--- config.mk ---
export PLATFORM = asap7
export DESIGN_NAME = uart_rx
export DESIGN_NICKNAME = d
export VERILOG_FILES = /design/src/rtl/uart_rx.sv
export SDC_FILE = /design/constraint.sdc
export NUM_CORES = 1
export LEC_CHECK = 0
export ABC_AREA = 1
export BUFFER_PORTS_ARGS = -buffer_cell BUFx4_ASAP7_75t_R
export CAP_MARGIN = 40
export CORE_MARGIN = 0.5
export CORE_UTILIZATION = 40
export CORNER = BC
export DETAILED_ROUTE_END_ITERATION = 10
export GPL_TIMING_DRIVEN = 0
export PLACE_DENSITY = 0.55
export SLEW_MARGIN = 10
export SYNTH_ARGS = -nofsm -noshare
export SYNTH_HDL_FRONTEND = slang
export SYNTH_SLANG_ARGS = --single-unit
export TNS_END_PERCENT = 1
--- constraint.sdc ---
# times in ps, capacitances in fF
create_clock -name clk -period 310 [get_ports clk]
set_input_delay 15.5 -clock clk [delete_from_list [all_inputs] [get_ports clk]]
set_output_delay 15.5 -clock clk [all_outputs]
set_load 1 [all_outputs]
--- src/rtl/uart_rx.sv ---
// 8N1 UART receiver with mid-bit sampling and a single-entry valid/ready holding buffer.
// Drops completed bytes with an overrun pulse when the buffer is still full.
module uart_rx #(
   parameter int unsigned CLOCK_HZ  = 10,
   parameter int unsigned BAUD_RATE = 1
) (
   input  logic       clk,
   input  logic       reset,
   input  logic       rx,
   output logic [7:0] data,
   output logic       valid,
   input  logic       ready,
   output logic       frame_error,
   output logic       overrun
);

   localparam logic [31:0] CPB       = 32'(CLOCK_HZ / BAUD_RATE);
   localparam logic [31:0] HALF_LAST = (CPB / 32'd2) - 32'd1;
   localparam logic [31:0] FULL_LAST = CPB - 32'd1;

   typedef enum logic [1:0] {
      IDLE,
      START,
      DATA,
      STOP
   } state_e;

   state_e      state_q;
   logic [1:0]  sync_q;
   logic [31:0] cnt_q;
   logic [2:0]  bit_idx_q;
   logic [7:0]  shift_q;
   logic [7:0]  shift_d;
   logic [7:0]  data_q;
   logic        valid_q;
   logic        frame_error_q;
   logic        overrun_q;
   logic        rx_s;

   assign rx_s = sync_q[1];

   always_comb begin
      shift_d            = shift_q;
      shift_d[bit_idx_q] = rx_s;
   end

   always_ff @(posedge clk) begin
      if (reset) begin
         state_q       <= IDLE;
         sync_q        <= 2'b11;
         cnt_q         <= '0;
         bit_idx_q     <= '0;
         shift_q       <= '0;
         data_q        <= 8'h00;
         valid_q       <= 1'b0;
         frame_error_q <= 1'b0;
         overrun_q     <= 1'b0;
      end else begin
         sync_q        <= {sync_q[0], rx};
         frame_error_q <= 1'b0;
         overrun_q     <= 1'b0;
         cnt_q         <= cnt_q + 32'd1;
         // NOTE: these are defaults; a later non-blocking assignment to the same
         // register in this block wins, so the FSM below overrides them freely.
         if (valid_q && ready) begin
            valid_q <= 1'b0;
         end

         case (state_q)
            IDLE: begin
               if (!rx_s) begin
                  state_q <= START;
                  cnt_q   <= '0;
               end
            end
            START: begin
               if (cnt_q == HALF_LAST) begin
                  cnt_q     <= '0;
                  bit_idx_q <= '0;
                  state_q   <= rx_s ? IDLE : DATA;
               end
            end
            DATA: begin
               if (cnt_q == FULL_LAST) begin
                  cnt_q   <= '0;
                  shift_q <= shift_d;
                  if (bit_idx_q == 3'd7) begin
                     state_q <= STOP;
                  end else begin
                     bit_idx_q <= bit_idx_q + 3'd1;
                  end
               end
            end
            STOP: begin
               if (cnt_q == FULL_LAST) begin
                  cnt_q   <= '0;
                  state_q <= IDLE;
                  if (!rx_s) begin
                     frame_error_q <= 1'b1;
                  end else if (!valid_q || ready) begin
                     // A consume in this same cycle frees the buffer for the new byte.
                     data_q  <= shift_q;
                     valid_q <= 1'b1;
                  end else begin
                     overrun_q <= 1'b1;
                  end
               end
            end
            default: state_q <= IDLE;
         endcase
      end
   end

   assign data        = data_q;
   assign valid       = valid_q;
   assign frame_error = frame_error_q;
   assign overrun     = overrun_q;

endmodule
==> results of run 1 <==
[state kept, by name (all words and copies together), names as in the netlist]
| register | flops |
|---|---|
| valid | 1 |
| cnt_q | 32 |
| state_q | 2 |
| shift_q | 8 |
| data | 8 |
| overrun | 1 |
| sync_q | 2 |
| frame_error | 1 |
| bit_idx_q | 3 |
[cells by family after synthesis]
family                 Yosys count  synth area share
AO/OA/AOI/OAI                   55             0.111
buffers and inverters           71            0.0789
flip-flops                      58             0.301
AND/OR/NAND/NOR                226             0.436
XOR/XNOR                        26            0.0742
[through the flow]
step / worst slack [ps] / power, µW / cells
2_1_floorplan: 84.5 / 393 / 436
6_report: 70.8 / 658 / 553
3_5_place_dp: 65.9 / 402 / 536
3_3_place_gp: 67.6 / 402 / 536
5_1_grt: 59.9 / 677 / 553
4_1_cts: 70.0 / 665 / 553
[cell type report]
class | instances | share of cell area
Tap cell | 86 | 0.0403
Multi-Input combinational cell | 307 | 0.560
Clock buffer | 15 | 0.0321
Sequential cell | 58 | 0.272
Timing Repair Buffer | 16 | 0.0253
Inverter | 56 | 0.0407
Buffer | 15 | 0.0304
[power by group through the flow]
| stage | Sequential (µW) | Combinational, µW | Clock (µW) |
|---|---|---|---|
| after floorplan | 304 | 89.2 | 0 |
| after detailed placement | 304 | 97.9 | 0 |
| after global routing | 295 | 102 | 281 |
| after global placement | 304 | 97.5 | 0 |
| final | 295 | 97.5 | 266 |
| after CTS | 295 | 98.7 | 272 |
[how the worst max path moves through the flow]
stage          depth (start not counted)   endpoint
5_1_grt                                9  cnt_q[30]
3_5_place_dp                           9  cnt_q[30]
6_report                               9  cnt_q[30]
3_3_place_gp                           9  cnt_q[30]
4_1_cts                                9  cnt_q[30]
2_1_floorplan                          9  cnt_q[30]
[worst max-delay path: cells and delay by family (launching register included)]
| kind | cells | cell delay [ps] |
|---|---|---|
| and+or+nand+nor | 8 | 141 |
| DFF | 1 | 58 |
| xor gates and xnor gates | 1 | 29 |
[placed cells by master (no fill, tap or decap), types with 3 or more instances in the layout]
cell,instances
AND3x1,12
NOR3x1,3
BUFx12f,3
AO21x1,6
BUFx3,3
INVx1,52
AND4x1,5
NAND2x2,5
NAND2x1,57
XOR2x2,18
BUFx4,23
AOI21x1,21
NOR2x2,36
AND2x2,18
BUFx12,4
INVx2,3
NAND3x1,26
DFFHQNx1,58
OAI21x1,26
NOR2x1,58
XNOR2x2,8
BUFx2,10
[routing by layer]
metal,track usage,vias up,part of all wire
M5,0.0293,0,0.026
M7,0,-,0
M3,0.119,77,0.44
M6,0,0,0
M1,-,1406,-
M2,0.180,1762,0.49
M4,0.0183,23,0.044
==> qor.yml, run 1 <==
yosys:
  ys_types: 29
  yosys_warnings: 1
  synth-async-reset-ratio: 0
  ys_top_cells_by_area: "DFFHQNx1 (30%), NOR2x2 (9.3%), NOR2x1 (9.0%), NAND2x1 (8.9%), NAND3x1 (7.4%)"
  yosysSeqAreaShare: 0.301
  synth_top_area_cell: "DFFHQNx1"
  synth_commonest_cells: "DFFHQNx1 (58), NOR2x1 (58), NAND2x1 (57)"
  synth_flop_cell: "DFFHQNx1"
  syn-num-nets: 440
  synth_area_um2: 56.2
  synth_cells: 436
  netlist.area_leader.share: 0.301
  syn_area_per_cell_um2: 0.129
  synth_seq_cells: 58
die:
  fp-row-count: 43
  dieArea_um2: 165
  initial_utilization: 0.411
  die_y_um: 12.9
  coreArea_um2: 137
  dieWidth_um: 12.9
  pin_count: 15
power:
  p_leak_uw: 0.0391
  ir_drop_mv: 3.39
  p_per_area_mw_per_mm2: 10600
  comb_power_share: 0.148
  pwr-share-seq: 0.447
  p_switching_uw: 173
  pwr-share-clk: 0.404
  intPower_uw: 486
  netSwitchingFraction: 0.262
sta:
  hold_slack_ps: 6.96
  rsz0062_at_grt: "false"
  slew_viol_final: 0
  finalClockSkew_ps: 2.77
  relSlewSlack: 0.755
  min_period_ps: 239
  finalSetupViolations: 0
  fin_tns_setup_ps: 0
  tightest_slew_ps: 78.5
  period_share: 0.772
  fmax_mhz: 4180
  hold_viol_final: 0
global_route:
  grt_pass1_vias: 2998
  grt_pass1_wl_um: 1430
  track_usage: 0.0701
  overflow: 0
  grt_max_degree: 11
clock_network:
  cts_setup_buffers: 0
  cts.sinks: 58
  ctsHtreeMaxLevel: 3
  cts_tree: "done"
  cts_hold_buf: 2
  post_cts_resized: 0
  worst_setup_hold_path_clk_slew_ps: 14
  clock_latency_ps: 46
  cts_buffer_depth: 2
  cts_buffers: 9
  cts_root_buffer: "BUFx4"
worst_hold_path:
  whs_endpoint: "data[5]"
  whs_path_depth: 3
  hold_path_startpoint: "reset"
  min_path_type: "input pin to flip-flop"
critical_path:
  critPathMaxFanout: 5
  startpoint: "cnt_q[0]"
  critPathLaunchType: "flip-flop"
  setup.worst_path.class: "flip-flop to flip-flop"
  worst_setup_path_end_kind: "flip-flop"
  slowest_stage: "DFFHQNx1"
  crit_path_cell_trace: "NOR2x1, NAND2x2, NOR2x1, AND2x2, NAND2x2, NOR2x1, NAND2x1, XNOR2x2, NOR2x2"
  cp.required_ps: 349
  reg2regPathDepth: 9
  rr_endpoint: "cnt_q[30]"
  slowest_delay_ps: 58
  r2r-start: "cnt_q[0]"
  crit_arrival_ps: 278
  timing.reg2reg.setup_slack_ps: 71
  cp_common_cell: "NOR2x1"
layout:
  nets: 467
  post-route-cell-area_um2: 62.3
  multi_input_area_um2: 34.9
  syn2layout_area_growth_pct: 10.8
  layout-drive-gt1-share: 0.302
  nFillCells: 732
  final_core_util: 0.456
  final-seq-area_um2: 16.9
  insertedDiodeCount: 0
drt:
  drtPass1Iterations: 2
  routed_wl_um: 861
  drcViolationCount: 0
  routedWlPerCell_um: 1.56
  vias: 3268
  m4_length_um: 38
  drt-m2-wl_um: 424
  via_per_inst: 5.91
  first_iter_violations: 21
  dr_wl_m3_um: 375
  ant_nets: 0
place:
  port_buffers: 14
  hpwlAfterDp_um: 671
  dpl_cell_area_um2: 60.1
  place_congestion: 0.492
job:
  maxCapViolCount: 0
outcome:
  outcome: "finished, final reports clean"
No activity file was read; power rests on OpenSTA's default activity.
==> run 2: changes to the inputs <==
--- a/config.mk
+++ b/config.mk
@@ -5,7 +5,7 @@
 export SDC_FILE = /design/constraint.sdc
 export NUM_CORES = 1
 export LEC_CHECK = 0
-export ABC_AREA = 1
+export ABC_AREA = 0
 export BUFFER_PORTS_ARGS = -buffer_cell BUFx4_ASAP7_75t_R
 export CAP_MARGIN = 40
 export CORE_MARGIN = 0.5
==> constraint.sdc (replaced) <==
# times in ps, capacitances in fF
create_clock -name clk -period 230 [get_ports clk]
set_input_delay 11.5 -clock clk [delete_from_list [all_inputs] [get_ports clk]]
set_output_delay 11.5 -clock clk [all_outputs]
set_load 1 [all_outputs]
==> run 2 against run 1 <==
- sequential share of layout area increased by 5.8 points
- synthesized cell count is 24% lower
- die area shrank 18%
- count of clock-buffer cells in the layout shrank 1
==> qor.yml, run 2 <==
outcome:
  outcome: "finished, final reports clean"
layout:
  stdcell_count: 446  # -19%
  nFillCells: 595  # -19%
  layout-drive-gt1-share: 0.310  # +0.00786
  largest_reg_flops: 32  # unchanged
  top_register: "cnt_q"
  insertedDiodeCount: 0  # unchanged
  final_cell_mix: "DFFHQNx1 (52), NOR2x1 (42), INVx1 (32)"
  final_common_cell: "DFFHQNx1"
  final-seq-area_um2: 17.0  # +0.52%
  final_core_util: 0.463  # +0.00738
  syn2layout_area_growth_pct: 14.0
  nets: 367  # -21%
  multi_input_area_um2: 24.8  # -29%
critical_path:
  crit_arrival_ps: 260  # -17 ps
  r2r-start: "cnt_q[24]"
  worst_setup_path_end_kind: "flip-flop"
  setup.worst_path.class: "flip-flop to flip-flop"
  endpoint: "frame_error"
  critPathBufInv: 2  # +2
  rr_endpoint: "frame_error"
  slowest_stage: "DFFHQNx2"
  critPathMaxFanout: 10  # +5
  reg2regPathDepth: 6  # -3
  crit_path_cell_trace: "AND4x1, AND5x1, AND4x1, BUFx6f, BUFx12f, AND5x2"
  path_delay_family: "simple AND/OR/NAND/NOR gates"
  path_depth: 6  # -3
  timing.reg2reg.setup_slack_ps: 6  # -65 ps
  slowest_delay_ps: 54  # -4 ps
  startpoint: "cnt_q[24]"
  cp_common_cell: "AND4x1"
  critPathLaunchType: "flip-flop"
  cp.required_ps: 266  # -83 ps
global_route:
  grt_pass1_wl_um: 1260  # -12%
  overflow: 0  # unchanged
  grt_pass1_vias: 2654  # -11%
  track_usage: 0.0734  # +0.00328
  grt_max_degree: 11  # unchanged
drt:
  ant_nets: 0  # unchanged
  drcViolationCount: 0  # unchanged
  vias: 2944  # -9.9%
  via_per_inst: 6.60  # +12%
  routed_wl_um: 763  # -11%
  first_iter_violations: 42  # +100%
  routedWlPerCell_um: 1.71  # +9.9%
  drtPass1Iterations: 4  # +2
power:
  ir_drop_mv: 4.29  # +27%
  p_leak_uw: 0.0337  # -14%
  p_per_area_mw_per_mm2: 14800  # +40%
  power_uw: 765  # +16%
die:
  initial_utilization: 0.406  # -0.00504
  coreArea_um2: 111  # -18%
  fp-row-count: 39  # -9.3%
  pin_count: 15  # unchanged
  die_y_um: 11.6  # -9.5%
  dieArea_um2: 135  # -18%
  dieWidth_um: 11.6  # -9.5%
sta:
  finalClockSkew_ps: 3.95  # +1.17 ps
  rsz0062_at_grt: "true"
  fmax_mhz: 4460  # +6.6%
  hold_slack_ps: 2.08  # -4.88 ps
  period_share: 0.975  # +0.204
  min_period_ps: 224  # -14.9 ps
  hold_viol_final: 0  # unchanged
  slew_viol_final: 0  # unchanged
  finalSetupViolations: 0  # unchanged
  fin_ws_ps: 5.66  # -65.1 ps
  relSlewSlack: 0.845  # +0.0900
  tightest_slew_ps: 49.7  # -28.8 ps
yosys:
  synth_area_um2: 45.3  # -19%
  synth_commonest_cells: "DFFHQNx1 (58), NOR2x1 (42), INVx1 (32)"
  synth-async-reset-ratio: 0  # unchanged
  synth_cells: 332  # -24%
  netlist.area_leader.share: 0.374  # +0.0727
  synth.most_common_cell: "DFFHQNx1"
  synth_seq_cells: 58  # unchanged
  yosysSeqAreaShare: 0.374  # +0.0727
  syn-num-nets: 336  # -24%
  ys_top_cells_by_area: "DFFHQNx1 (37%), NOR2x1 (8.1%), XNOR2x2 (5.0%), AND4x1 (4.1%), OR3x1 (3.9%)"
  synth_top_area_cell: "DFFHQNx1"
  synth_flop_cell: "DFFHQNx1"
  syn_area_per_cell_um2: 0.136  # +5.8%
  yosys_warnings: 1  # unchanged
  ys_types: 34  # +17%
place:
  place_congestion: 0.523  # +6.4%
  place_ws_ps: -1.00  # -66.9 ps
  hpwlAfterDp_um: 544  # -19%
  port_buffers: 14  # unchanged
  dp.cells: 424  # -21%
clock_network:
  worst_setup_hold_path_clk_slew_ps: 23  # +9 ps
  ctsHtreeMaxLevel: 3  # unchanged
  cts_buffers: 9  # unchanged
  clock_latency_ps: 46  # about the same
  cts_tree: "done"
  cts.sinks: 58  # unchanged
  cts_buffer_depth: 2  # unchanged
  cts_root_buffer: "BUFx2"
job:
  maxCapViolCount: 0  # unchanged
worst_hold_path:
  min_path_type: "input pin to flip-flop"
## run 2: cell count changes after synthesis, sizes merged, moves of 13 or more
cell	delta
INV	-24
NAND2	-45
OAI21	-19
XOR2	-17
AND2	-13
OR3	+20
NAND3	-19
AOI21	-19
NOR2	-51
## run 2: repair_timing
item | CTS | global route
gates resized for setup | 0 | 8
setup endpoints to repair | 0 | 18
endpoints found under the hold margin | 3 | 0
setup buffers | 0 | 2
hold buffers | 4 | 0
## run 2: kinds of logic (layout without fill, tap and decap cells)
kind of cell / Yosys count / after routing / share of synthesized area
flip-flops: 58 / 58 / 0.374
buffers and inverters: 52 / 88 / 0.0824
AND/OR/NAND/NOR: 151 / 151 / 0.330
AO/OA/AOI/OAI: 54 / 54 / 0.153
XOR/XNOR: 17 / 17 / 0.0609
## run 2: routing by layer
metal,global-route usage,routed length [µm]
M2,0.180,357
M4,0.0228,35
M3,0.134,354
M7,0,0
M5,0.0232,16
M6,0,0
## run 2: worst register-to-register path, stage delays in order (launching register included)
cell	delay (ps)
DFFHQNx2	54
AND4x1	25
AND5x1	37
AND4x1	30
BUFx6f	19
BUFx12f	18
AND5x2	31
## run 2: final cells by class
class	count	area share
Clock inverter	2	0.00282
Sequential cell	58	0.329
Multi-Input combinational cell	222	0.481
Clock buffer	14	0.0339
Tap cell	78	0.0441
Timing Repair Buffer	20	0.0367
Inverter	32	0.0271
Buffer	20	0.0452
## run 2: worst min-delay path by stage
stage | to | start | cells past startpoint | slack (ps)
global placement | sync_q[1] | sync_q[0] | 1 | 31
floorplan | sync_q[0] | rx | 1 | 16
detailed placement | sync_q[1] | sync_q[0] | 1 | 31
CTS | state_q[1] | reset | 3 | 0.6
global route | state_q[1] | reset | 3 | 0.4
finish | state_q[1] | reset | 3 | 2
## run 2: power by group
part	switching, µW	total (µW)	internal [µW]	leakage (µW)
logic	25.8	45.8	20.0	0.0224
clock network	149	337	188	0.00153
registers	2.25	382	380	0.00978
## run 2: stage by stage
step	area (µm²)	TNS [ps]
2_1_floorplan	45.3	0
3_3_place_gp	49.0	-2.40
3_5_place_dp	49.0	-1.00
4_1_cts	51.2	0
5_1_grt	51.6	-0.475
6_report	51.6	0
